### src/rtl/pcie_legacyint_ctrl_if.sv
// rtl/pcie_legacyint_ctrl_if.sv - interrupt source and INTx message bundle
interface pcie_legacyint_ctrl_if #(
  parameter int NUM_SRC = 4
);
  logic [NUM_SRC-1:0] irq_i;
  logic [NUM_SRC-1:0] irq_mask_i;
  logic               intx_disable_i;
  logic               msg_req_o;
  logic               msg_assert_o;
  logic               msg_ack_i;
  logic [1:0]         state_o;
  logic               intx_asserted_o;
  logic               int_status_o;

  modport slave (
    input  irq_i, irq_mask_i, intx_disable_i, msg_ack_i,
    output msg_req_o, msg_assert_o, state_o, intx_asserted_o, int_status_o
  );

  modport master (
    output irq_i, irq_mask_i, intx_disable_i, msg_ack_i,
    input  msg_req_o, msg_assert_o, state_o, intx_asserted_o, int_status_o
  );
endinterface

### src/rtl/pcie_legacyint_ctrl.sv
// rtl/pcie_legacyint_ctrl.sv - PCIe INTx virtual-wire sequencer
module pcie_legacyint_ctrl #(
  parameter int NUM_SRC = 4,
  parameter int HOLDOFF = 8
) (
  input  logic                  clk_i,
  input  logic                  rst_i,
  pcie_legacyint_ctrl_if.slave  bus
);

  typedef enum logic [1:0] {
    IDLE          = 2'd0,
    SEND_ASSERT   = 2'd1,
    ASSERTED      = 2'd2,
    SEND_DEASSERT = 2'd3
  } state_e;

  localparam logic [7:0] HOLDOFF_LD = 8'(HOLDOFF);

  state_e             state_q, state_d;
  logic [NUM_SRC-1:0] src_q;
  logic [7:0]         holdoff_q, holdoff_d;
  logic               pending;

  assign pending = (|src_q) & ~bus.intx_disable_i;

  always_ff @(posedge clk_i) begin
    if (rst_i) begin
      state_q   <= IDLE;
      src_q     <= '0;
      holdoff_q <= '0;
    end else begin
      state_q   <= state_d;
      src_q     <= bus.irq_i & ~bus.irq_mask_i;
      holdoff_q <= holdoff_d;
    end
  end

  // Requests are never retracted: only an ack leaves a SEND_* state.
  always_comb begin
    state_d   = state_q;
    holdoff_d = (holdoff_q != 8'd0) ? holdoff_q - 8'd1 : 8'd0;
    case (state_q)
      IDLE:          if (pending && holdoff_q == 8'd0) state_d = SEND_ASSERT;
      SEND_ASSERT:   if (bus.msg_ack_i) state_d = ASSERTED;
      ASSERTED:      if (!pending) state_d = SEND_DEASSERT;
      SEND_DEASSERT: if (bus.msg_ack_i) begin
        state_d   = IDLE;
        holdoff_d = HOLDOFF_LD;
      end
      default:       state_d = IDLE;
    endcase
  end

  always_comb begin
    bus.msg_req_o       = 1'b0;
    bus.msg_assert_o    = 1'b0;
    bus.intx_asserted_o = 1'b0;
    bus.state_o         = state_q;
    bus.int_status_o    = |src_q;
    case (state_q)
      SEND_ASSERT: begin
        bus.msg_req_o    = 1'b1;
        bus.msg_assert_o = 1'b1;
      end
      ASSERTED:    bus.intx_asserted_o = 1'b1;
      SEND_DEASSERT: begin
        bus.msg_req_o       = 1'b1;
        bus.intx_asserted_o = 1'b1;
      end
      default: ;
    endcase
  end

endmodule

### src/flat_wrapper.sv
// flat-port wrapper written by rule: the top's interface ports become plain ports
module pcie_legacyint_ctrl_flat 
#(
  parameter int NUM_SRC = 4,
  parameter int HOLDOFF = 8
)
  (clk_i, rst_i, bus_irq_i, bus_irq_mask_i, bus_intx_disable_i, bus_msg_ack_i, bus_msg_req_o, bus_msg_assert_o, bus_state_o, bus_intx_asserted_o, bus_int_status_o);
  pcie_legacyint_ctrl_if #(.NUM_SRC(NUM_SRC)) bus_i ();
  input  logic clk_i;
  input  logic rst_i;
  input wire logic [$bits(bus_i.irq_i)-1:0] bus_irq_i;
  input wire logic [$bits(bus_i.irq_mask_i)-1:0] bus_irq_mask_i;
  input wire logic [$bits(bus_i.intx_disable_i)-1:0] bus_intx_disable_i;
  input wire logic [$bits(bus_i.msg_ack_i)-1:0] bus_msg_ack_i;
  output wire logic [$bits(bus_i.msg_req_o)-1:0] bus_msg_req_o;
  output wire logic [$bits(bus_i.msg_assert_o)-1:0] bus_msg_assert_o;
  output wire logic [$bits(bus_i.state_o)-1:0] bus_state_o;
  output wire logic [$bits(bus_i.intx_asserted_o)-1:0] bus_intx_asserted_o;
  output wire logic [$bits(bus_i.int_status_o)-1:0] bus_int_status_o;
  assign bus_i.irq_i = bus_irq_i;
  assign bus_i.irq_mask_i = bus_irq_mask_i;
  assign bus_i.intx_disable_i = bus_intx_disable_i;
  assign bus_i.msg_ack_i = bus_msg_ack_i;
  assign bus_msg_req_o = bus_i.msg_req_o;
  assign bus_msg_assert_o = bus_i.msg_assert_o;
  assign bus_state_o = bus_i.state_o;
  assign bus_intx_asserted_o = bus_i.intx_asserted_o;
  assign bus_int_status_o = bus_i.int_status_o;
  pcie_legacyint_ctrl #(.NUM_SRC(NUM_SRC), .HOLDOFF(HOLDOFF)) u_core (.clk_i(clk_i), .rst_i(rst_i), .bus(bus_i));
endmodule
### config.mk
export PLATFORM = asap7
export DESIGN_NAME = pcie_legacyint_ctrl_flat
export DESIGN_NICKNAME = d
export VERILOG_FILES = /design/src/rtl/pcie_legacyint_ctrl_if.sv /design/src/rtl/pcie_legacyint_ctrl.sv /design/src/flat_wrapper.sv
export SDC_FILE = /design/constraint.sdc
export NUM_CORES = 1
export LEC_CHECK = 0
export BUFFER_PORTS_ARGS = -buffer_cell BUFx2_ASAP7_75t_R
export CAP_MARGIN = 0
export CORE_ASPECT_RATIO = 1.2
export CORE_MARGIN = 0.5
export CORE_UTILIZATION = 45
export CORNER = TC
export CTS_CLUSTER_DIAMETER = 15
export DETAILED_ROUTE_END_ITERATION = 7
export MAX_ROUTING_LAYER = M5
export PLACE_DENSITY = 0.8
export SETUP_SLACK_MARGIN = 5.0
export SLEW_MARGIN = 20
export SYNTH_ARGS = -nofsm -noshare
export SYNTH_HDL_FRONTEND = slang
export SYNTH_SLANG_ARGS = --single-unit
### constraint.sdc
# times in ps, capacitances in fF
create_clock -name clk_i -period 190 [get_ports clk_i]
set_clock_uncertainty 10 [all_clocks]
set_input_delay 38 -clock clk_i [delete_from_list [all_inputs] [get_ports clk_i]]
set_output_delay 38 -clock clk_i [all_outputs]
set_load 1 [all_outputs]
### asap7_excerpts/config.mk
# From asap7/config.mk (excerpt)
# A value set with ?= is a default, which the design's own settings replace.
export DONT_USE_CELLS          = *x1p*_ASAP7* *xp*_ASAP7*
export DONT_USE_CELLS          += SDF* ICG*
export MIN_ROUTING_LAYER       ?= M2
export MIN_CLK_ROUTING_LAYER   ?= M4
export MAX_ROUTING_LAYER       ?= M7
### asap7_excerpts/tech.lef
# From asap7/lef/asap7_tech_1x_201209.lef (excerpt)
LAYER M2
  TYPE ROUTING ;
  DIRECTION HORIZONTAL ;
  WIDTH 0.018 ;
  PITCH 0.045 0.036 ;
END M2
LAYER M3
  TYPE ROUTING ;
  DIRECTION VERTICAL ;
  PITCH 0.036 ;
  WIDTH 0.018 ;
END M3
LAYER M4
  TYPE ROUTING ;
  DIRECTION HORIZONTAL ;
  PITCH 0.048 ;
  WIDTH 0.024 ;
END M4
LAYER M5
  TYPE ROUTING ;
  DIRECTION VERTICAL ;
  PITCH 0.048 ;
  WIDTH 0.024 ;
END M5
LAYER M6
  TYPE ROUTING ;
  DIRECTION HORIZONTAL ;
  PITCH 0.064 ;
  WIDTH 0.032 ;
END M6
LAYER M7
  TYPE ROUTING ;
  DIRECTION VERTICAL ;
  PITCH 0.064 ;
  WIDTH 0.032 ;
  TYPE ROUTING ;
  DIRECTION VERTICAL ;
END M7
# From asap7/lef/asap7sc7p5t_28_R_1x_220121a.lef (excerpt)
SITE asap7sc7p5t
  CLASS CORE ;
  SIZE 0.054 BY 0.270 ;
END asap7sc7p5t
### asap7_excerpts/setRC.tcl
# From asap7/setRC.tcl (excerpt)
# Resistance in kohm and capacitance in fF, per um of wire. Final timing uses extracted values instead.
set_layer_rc -layer M2 -resistance 4.62311E-02 -capacitance 1.84542E-01
set_layer_rc -layer M3 -resistance 3.63251E-02 -capacitance 1.53955E-01
set_layer_rc -layer M4 -resistance 2.03083E-02 -capacitance 1.89434E-01
set_layer_rc -layer M5 -resistance 1.93005E-02 -capacitance 1.71593E-01
set_layer_rc -layer M6 -resistance 1.18619E-02 -capacitance 1.76146E-01
set_layer_rc -layer M7 -resistance 1.25311E-02 -capacitance 1.47030E-01
set_wire_rc -signal -resistance 3.23151E-02 -capacitance 1.73323E-01
set_wire_rc -clock -resistance 5.13971E-02 -capacitance 1.44549E-01
### asap7_excerpts/cells.lib
/* Parts of the Liberty data used for synthesis and timing (excerpt, values as in the source).
   Cells: for some kinds of gate, the type with the most instances after synthesis. It also covers
   part of the worst setup path after layout. Some of that path's arcs have their delay table, in
   full. Further tables are examples, with their first few index points only. Units and nominal
   conditions, the same in each file, are given once. Other cells, attributes and tables are
   omitted. */
/* asap7/lib/NLDM/asap7sc7p5t_INVBUF_RVT_TT_nldm_220122.lib.gz */
library (asap7sc7p5t_INVBUF_RVT_TT_nldm_211120) {
  delay_model : table_lookup;
  capacitive_load_unit (1,ff);
  leakage_power_unit : "1pW";
  time_unit : "1ps";
  voltage_unit : "1V";
  nom_temperature : 25;
  nom_voltage : 0.7;
  operating_conditions (PVT_0P7V_25C) {
    process : 1;
    temperature : 25;
    voltage : 0.7;
  }
  lu_table_template (delay_template_7x7_x1) {
    variable_1 : input_net_transition;
    variable_2 : total_output_net_capacitance;
  }
  cell (BUFx3_ASAP7_75t_R) {
    area : 0.08748;
    pin (Y) {
      direction : output;
      function : "A";
      timing () {
        related_pin : "A";
        timing_sense : positive_unate;
        timing_type : combinational;
        cell_rise (delay_template_7x7_x1) {
          index_1 ("5, 10, 20, 40, 80, 160, 320");
          index_2 ("1.44, 2.88, 5.76, 11.52, 23.04, 46.08, 92.16");
          values ( \
            "15.3359, 17.743, 21.9643, 29.8402, 45.2127, 75.7325, 136.685", \
            "17.108, 19.5031, 23.7218, 31.6066, 46.9681, 77.5072, 138.462", \
            "20.3993, 22.7706, 26.961, 34.7612, 50.1283, 80.6707, 141.619", \
            "25.6271, 28.069, 32.3295, 40.228, 55.5787, 85.9752, 146.954", \
            "32.6833, 35.2581, 39.5581, 47.4627, 62.842, 93.3083, 154.336", \
            "41.9449, 44.8229, 49.3642, 57.2867, 72.6131, 103.187, 164.469", \
            "53.6869, 56.99, 62.0785, 70.2437, 85.4655, 115.86, 176.886" \
          );
        }
      }
    }
    pin (A) {
      direction : input;
      capacitance : 0.62959;
    }
  }
  cell (INVx1_ASAP7_75t_R) {
    area : 0.04374;
    leakage_power () {
      value : 51.1588;
    }
    pin (Y) {
      direction : output;
      function : "!A";
    }
    pin (A) {
      direction : input;
      capacitance : 0.619928;
    }
  }
}
/* asap7/lib/NLDM/asap7sc7p5t_SEQ_RVT_TT_nldm_220123.lib */
library (asap7sc7p5t_SEQ_RVT_TT_nldm_220123) {
  power_lut_template (passive_power_template_7x1) {
    variable_1 : input_transition_time;
  }
  cell (DFFHQNx1_ASAP7_75t_R) {
    area : 0.2916;
    leakage_power () {
      value : 229.737;
    }
    pin (QN) {
      direction : output;
      function : "IQN";
    }
    pin (CLK) {
      direction : input;
      capacitance : 0.474736;
      internal_power () {
        when : "(!D * !QN)";
        fall_power (passive_power_template_7x1) {
          index_1 ("5, 10");
          values ( \
            "0.573837, 0.570405" \
          );
        }
      }
    }
    pin (D) {
      direction : input;
      capacitance : 0.558822;
    }
    ff (IQN,IQNN) {
      clocked_on : "CLK";
      next_state : "!D";
    }
  }
}
/* asap7/lib/NLDM/asap7sc7p5t_SIMPLE_RVT_TT_nldm_211120.lib.gz */
library (asap7sc7p5t_SIMPLE_RVT_TT_nldm_211120) {
  lu_table_template (delay_template_7x7_x1) {
    variable_1 : input_net_transition;
    variable_2 : total_output_net_capacitance;
  }
  power_lut_template (power_template_7x7_x1) {
    variable_1 : input_transition_time;
    variable_2 : total_output_net_capacitance;
  }
  cell (AND2x4_ASAP7_75t_R) {
    area : 0.1458;
    pin (Y) {
      direction : output;
      function : "(A * B)";
      timing () {
        related_pin : "B";
        timing_sense : positive_unate;
        timing_type : combinational;
        cell_rise (delay_template_7x7_x1) {
          index_1 ("5, 10, 20, 40, 80, 160, 320");
          index_2 ("2.88, 5.76, 11.52, 23.04, 46.08, 92.16, 184.32");
          values ( \
            "18.6756, 22.2682, 28.5449, 40.2857, 63.2685, 109.031, 200.424", \
            "20.1789, 23.7591, 30.0405, 41.7883, 64.7817, 110.548, 201.936", \
            "23.3771, 26.9482, 33.2286, 44.9868, 67.9941, 113.772, 205.17", \
            "28.2726, 31.9331, 38.3142, 50.109, 73.11, 118.879, 210.289", \
            "34.775, 38.4717, 44.768, 56.6828, 79.77, 125.643, 216.998", \
            "43.2358, 47.1337, 53.5716, 65.3114, 88.4222, 134.665, 225.958", \
            "53.4335, 57.8262, 64.5998, 76.3532, 99.2799, 145.099, 236.736" \
          );
        }
      }
    }
    pin (A) {
      direction : input;
      capacitance : 1.02282;
    }
    pin (B) {
      direction : input;
      capacitance : 0.986417;
    }
  }
  cell (AND3x1_ASAP7_75t_R) {
    area : 0.08748;
    leakage_power () {
      value : 100.76;
    }
    pin (Y) {
      direction : output;
      function : "(A * B * C)";
      internal_power () {
        related_pin : "C";
        rise_power (power_template_7x7_x1) {
          index_1 ("5, 10, 20");
          index_2 ("0.72, 1.44, 2.88");
          values ( \
            "0.0961498, 0.100344, 0.104852", \
            "0.092988, 0.09699, 0.101525", \
            "0.0883267, 0.0919577, 0.0942104" \
          );
        }
      }
    }
    pin (A) {
      direction : input;
      capacitance : 0.589755;
    }
    pin (B) {
      direction : input;
      capacitance : 0.553015;
    }
    pin (C) {
      direction : input;
      capacitance : 0.55229;
    }
  }
}
## Word-level counts from Yosys, hierarchy flattened

Index checks and enable logic that the tools add are counted.
Widths: inputs -> output; s select.

| cells by class | value |
|---|---|
| add/subtract/negate cells | 1 |
| equality and inequality tests | 7 |
| multiplexer cells | 11 |
| bitwise operators | 4 |
| reductions and logical operators | 8 |

Operator list:

| kind | count |
|---|---|
| $mux 8 | 3 |
| $logic_not 8->1 | 1 |
| $mux 2 | 4 |
| $pmux 2 s4 | 1 |
| $reduce_bool 8->1 | 1 |
| $sub 8x1->8 const B | 1 |
| $ne 2x2->1 const B | 3 |
| $and 4x4->4 | 1 |
| $eq 2x2->1 const B | 2 |
| $not 4->4 | 1 |
| $reduce_and 4->1 | 1 |
| $reduce_or 2->1 | 2 |
| $reduce_or 4->1 | 1 |
| $mux 1 | 3 |
| $eq 2x1->1 const B | 1 |
| $logic_not 2->1 | 1 |
| $ne 2x1->1 const B | 1 |
| $and 1x1->1 | 1 |
| $logic_and 1x1->1 | 1 |
| $not 1->1 | 1 |

| word-level totals | value |
|---|---|
| register bits | 14 |
| bits of input ports | 12 |
| output and inout bits | 6 |
| logic and storage cells | 34 |

## Depth between registers and ports, before layout

| logic depth | value |
|---|---|
| depth after elaboration | 5 |
| mapped depth | 4 |
| gate-level depth less buffers | 4 |

## Worst setup path after synthesis

OpenSTA, ideal clock, no wires.

| timing path | value |
|---|---|
| path type | flip-flop to flip-flop |
| start | register u_core.holdoff_q[0] |
| end | register u_core.state_q[0] (netlist: u_core.bus.state_o[0]) |
| library setup time | 21.3 ps |
| arrival time | 184.1 ps |
| data required time | 158.7 ps |
| setup slack | -25.4 ps |
| cell stages (with the launch flop) | 5 |
| buffers on the path | 0 |
| clock period less this slack | 215.4 ps |
| cell sequence | DFFHQNx1 AND5x2 NAND2x2 OR4x1 AOI211x1 |

| between the ends | value |
|---|---|
| longest elaborated chain between the ends | 4 |

RTL lines:

| item | line | text |
|---|---|---|
| start, declared | pcie_legacyint_ctrl.sv:22 | `logic [7:0] holdoff_q, holdoff_d;` |
| start signal, assigned | pcie_legacyint_ctrl.sv:35 | `holdoff_q <= holdoff_d;` |
| $logic_not 8->1 | pcie_legacyint_ctrl.sv:44 | `IDLE: if (pending && holdoff_q == 8'd0) state_d = SEND_ASSERT;` |
| $logic_and 1x1->1 | pcie_legacyint_ctrl.sv:44 |  |
| $ne 2x1->1 (no line) | - |  |
| $reduce_and 4->1 (no line) | - |  |
| end signal, assigned | pcie_legacyint_ctrl.sv:33 | `state_q <= state_d;` |
| end, declared | pcie_legacyint_ctrl.sv:20 | `state_e state_q, state_d;` |

Every way passes these cells.
A chain may end at the register's enable or synchronous reset.

## Final worst setup path

| timing path | value |
|---|---|
| start | register u_core.state_q[0] (netlist: u_core.bus.state_o[0]) |
| end | output port bus_msg_assert_o |

| between the ends | value |
|---|---|
| longest elaborated chain between the ends | 2 |

RTL lines:

| item | line | text |
|---|---|---|
| $eq 2x1->1 | pcie_legacyint_ctrl.sv:61 | `case (state_q)` |
| $mux 1 | pcie_legacyint_ctrl.sv:61 |  |
| end, declared | flat_wrapper.sv:16 | `output wire logic [$bits(bus_i.msg_assert_o)-1:0] bus_msg_assert_o;` |

Every way passes these cells.

## The excerpt's cells in the synthesized netlist

Cells by type:

| library cell | count | area of all instances (µm²) |
|---|---|---|
| DFFHQNx1 | 14 | 4.082 |
| AND3x1 | 12 | 1.050 |
| INVx1 | 10 | 0.437 |
| types not in the excerpt (16) | 27 | 3.193 |
| total | 63 | 8.763 |

## Cell delays on the worst setup path of the routed design

Extracted parasitics: loads include the wires, and delays are computed at the effective capacitance, not at the whole load.

| launch | value |
|---|---|
| path type | flip-flop to output port |
| launch clock arrival | 43.3 ps |

Arcs:

| library cell | arc | edge in and out | input wire delay (ps) | slew at the input (ps) | fanout | output load (fF) | arc delay (ps) | output arrival (ps) |
|---|---|---|---|---|---|---|---|---|
| DFFHQNx1 | CLK->QN | rise->fall | 0.0 | 26.8 | 1 | 0.76 | 52.6 | 95.9 |
| INVx1 | A->Y | fall->rise | 0.1 | 18.7 | 2 | 1.56 | 15.2 | 111.2 |
| BUFx3 | A->Y | rise->rise | 0.2 | 18.5 | 4 | 3.15 | 22.5 | 133.9 |
| AND2x4 | B->Y | rise->rise | 0.5 | 13.9 | 1 | 1.31 | 19.5 | 153.8 |
| BUFx6f | A->Y | rise->rise | 0.1 | 8.9 | 1 | 1.14 | 14.6 | 168.5 |

| end of the path | value |
|---|---|
| arrival time | 168.6 ps |
| data required time | 142.0 ps |
| setup slack | -26.6 ps |

==> results.json <==
{
  "status": "finished with violations",
  "violations": "setup timing",
  "cts_tree": "done",
  "cts_buffers": 3,
  "syn-num-nets": 75,
  "min_to": "u_core.src_q[3]",
  "synth_compound_area_frac": 0.1348,
  "dr.pass1.iters": 2,
  "setup_ws_ps": -26.58,
  "gp_congestion": 0.5342,
  "rsz0062_at_grt": "yes",
  "track_usage": 0.1031,
  "hold_path.class": "input port to flop",
  "worst_r2r_path_depth": 4,
  "ys_seq_area_frac": 0.4659,
  "crit_start": "u_core.bus.state_o[0]",
  "leakage_uw": 0.01253,
  "clkTransAtPathRegs_ps": 27,
  "syn_avg_cell_area_sq_um": 0.1391,
  "holdPathStages": 3,
  "row_count": 17,
  "clock_latency_ps": 44,
  "synth_warnings": 1,
  "m3_wirelength_um": 99,
  "synth_top_area_share": 0.4659,
  "grt_max_degree": 9,
  "m4_length_um": 10,
  "vias_per_cell": 4.942,
  "crit_type": "flop to output port",
  "drc": 0,
  "die_y_um": 5.834,
  "worstPathArrival_ps": 169,
  "vdd_drop_max_mv": 12.87,
  "crit_fanout": 4,
  "dp_hpwl_um": 116,
  "r2r-start": "u_core.holdoff_q[2]",
  "ios": 18,
  "power_density_nw_per_um2": 35140,
  "die_w_um": 5.028,
  "worstSetupEndpointType": "output port",
  "synthDistinctLibCells": 19,
  "yosys-top-cells-area": "DFFHQNx1 (47%), AND3x1 (12%), XNOR2x2 (5.5%), AOI21x1 (5.3%), INVx1 (5.0%)",
  "port_buffers": 17,
  "place_area_sq_um": 11.90,
  "min-delay-start": "bus_irq_mask_i[3]",
  "min_period_ps": 216.6,
  "root_buffer": "BUFx2",
  "fmaxAchievable_mhz": 4617,
  "cts_sinks": 14,
  "syn_area_sq_um": 8.763,
  "fillers": 86,
  "synth-xor-area-share": 0.07321,
  "final_area_sq_um": 13.33,
  "wire_per_inst_um": 1.232,
  "synth-simple-area-share": 0.2529,
  "antennaDiodeCount": 0,
  "synth_fa_ha_area_frac": 0,
  "netlist_instances": 63,
  "start_util": 0.4843,
  "drt_iter0_drc": 8,
  "die_area_sq_um": 29.33,
  "postRouteAntennaNets": 0,
  "m2_length_um": 54,
  "fin_crit_sh": 1.140,
  "cts_max_path_buffers": 2,
  "grt_pass1_vias": 719,
  "hold_viol_final": 0,
  "crit_path_start_kind": "flop",
  "nets": 117,
  "overflow": 0,
  "setup_violations": 15,
  "drive_above_1_share": 0.5481,
  "relSlewSlack": 0.8533,
  "vias": 682,
  "required_ps": 142,
  "ys_ff_latch": 14,
  "core_area_sq_um": 18.09,
  "drv_slew": 0,
  "r2r_slack_ps": -13,
  "syn2layout_area_growth_pct": 52.07,
  "worst_slew_pin_slew_ps": 46.95,
  "timing.setup.tns_ps": -185.0,
  "reg2reg_to": "u_core.holdoff_q[5]",
  "cap_violations": 0,
  "grt_pass1_wl_um": 269,
  "htree_levels": 1,
  "routed_wl_um": 170,
  "synth_top_area_cell": "DFFHQNx1",
  "synth_comb_area_leader": "simple AND/OR/NAND/NOR gates"
}
-- state kept, by name (all words and copies together) (netlist names) --
register and cells:
u_core.src_q 4, u_core.holdoff_q 8, u_core.bus.state_o 2
-- cell families (layout without fill, tap and decap cells) --
group | after synthesis | in the layout
AO/OA/AOI/OAI | 10 | 10
XOR/XNOR | 4 | 4
buffers and inverters | 13 | 54
flip-flops | 14 | 14
AND/OR/NAND/NOR | 22 | 22
-- metrics by stage --
stage	hold slack, ps	utilization	instances	worst slack [ps]	total power (uW)
floorplan	23.69	-	63	-22.01	310.3
global placement	44.87	0.6575	124	-9.966	385.6
detailed placement	45.55	0.6575	124	-12.47	389.4
CTS	0.6545	0.7123	135	-23.65	453.9
global route	-0.8613	0.7365	138	-32.39	482.4
finish	0.6554	0.7365	138	-26.58	468.2
-- cells in the mapped netlist, drive strengths merged --
library cell / count
AO21: 2
AOI211: 1
OA21: 1
XNOR2: 3
OA211: 1
XOR2: 1
BUF: 2
INV: 11
AND2: 4
OR4: 1
NAND2: 3
DFFHQN: 14
AO33: 1
AOI21: 4
AND3: 12
AND5: 1
AND4: 1
-- final cells by class --
cell class / count / area, sq um / share of cell area
multi-input combinational: 36 / 4.155 / 0.3118
tap: 34 / 0.9914 / 0.07440
sequential: 14 / 4.082 / 0.3063
timing repair buffer: 39 / 3.266 / 0.2451
inverter: 11 / 0.4957 / 0.03720
clock buffer: 4 / 0.3353 / 0.02516
-- critical path, cell delays in order, from the launching register on --
cell      delay [ps]
DFFHQNx1          53
INVx1             15
BUFx3             23
AND2x4            19
BUFx6f            15
-- power breakdown --
group	switching (uW)	internal, uW	total, uW
sequential	16.8	130	147
clock	29.5	25.8	55.3
combinational	103	163	266
total	150	319	468
-- cells in the final DEF, fill, tap and decap left out --
| master | synthesis | final |
|---|---|---|
| AND5x2 | 1 | 1 |
| BUFx3 | 0 | 19 |
| NAND2x1 | 2 | 2 |
| AND2x4 | 0 | 2 |
| OA211x2 | 1 | 1 |
| OR4x1 | 1 | 1 |
| BUFx6f | 0 | 2 |
| AND3x1 | 12 | 12 |
| XOR2x2 | 1 | 1 |
| AOI211x1 | 1 | 1 |
| INVx2 | 1 | 1 |
| XNOR2x2 | 3 | 3 |
| AO33x2 | 1 | 1 |
| AND4x1 | 1 | 1 |
| AO21x1 | 2 | 2 |
| NAND2x2 | 1 | 1 |
| DFFHQNx1 | 14 | 14 |
| INVx1 | 10 | 10 |
| BUFx2 | 2 | 21 |
| AOI21x1 | 4 | 4 |
| BUFx4f | 0 | 1 |
| AND2x2 | 4 | 2 |
| OA21x2 | 1 | 1 |
-- worst max path at each step --
stage	end	slack (ps)	cells past startpoint
CTS	bus_msg_assert_o	-24	4
global placement	u_core.holdoff_q[5]	-10	4
global route	bus_msg_assert_o	-32	4
detailed placement	u_core.holdoff_q[5]	-12	4
finish	bus_msg_assert_o	-27	4
floorplan	u_core.bus.state_o[0]	-22	4
-- metal layers --
| metal | vias up | share of wire | global-route usage |
|---|---|---|---|
| M7 | - | 0 | - |
| M6 | 0 | 0 | - |
| M5 | 0 | 0.029 | 0.03148 |
| M4 | 11 | 0.059 | 0.03035 |
| M3 | 27 | 0.58 | 0.1887 |
| M2 | 353 | 0.32 | 0.1274 |
| M1 | 291 | - | - |
-- repair_timing --
item | 4_1_cts | 5_1_grt
hold buffers | 5 | 0
endpoints found under the hold margin | 5 | 0
setup endpoints to repair | 14 | 15
setup buffers | 2 | 3
resized for setup | 5 | 3
pin swaps | 11 | 4
Note: power is estimated with default switching activity, not from simulation.
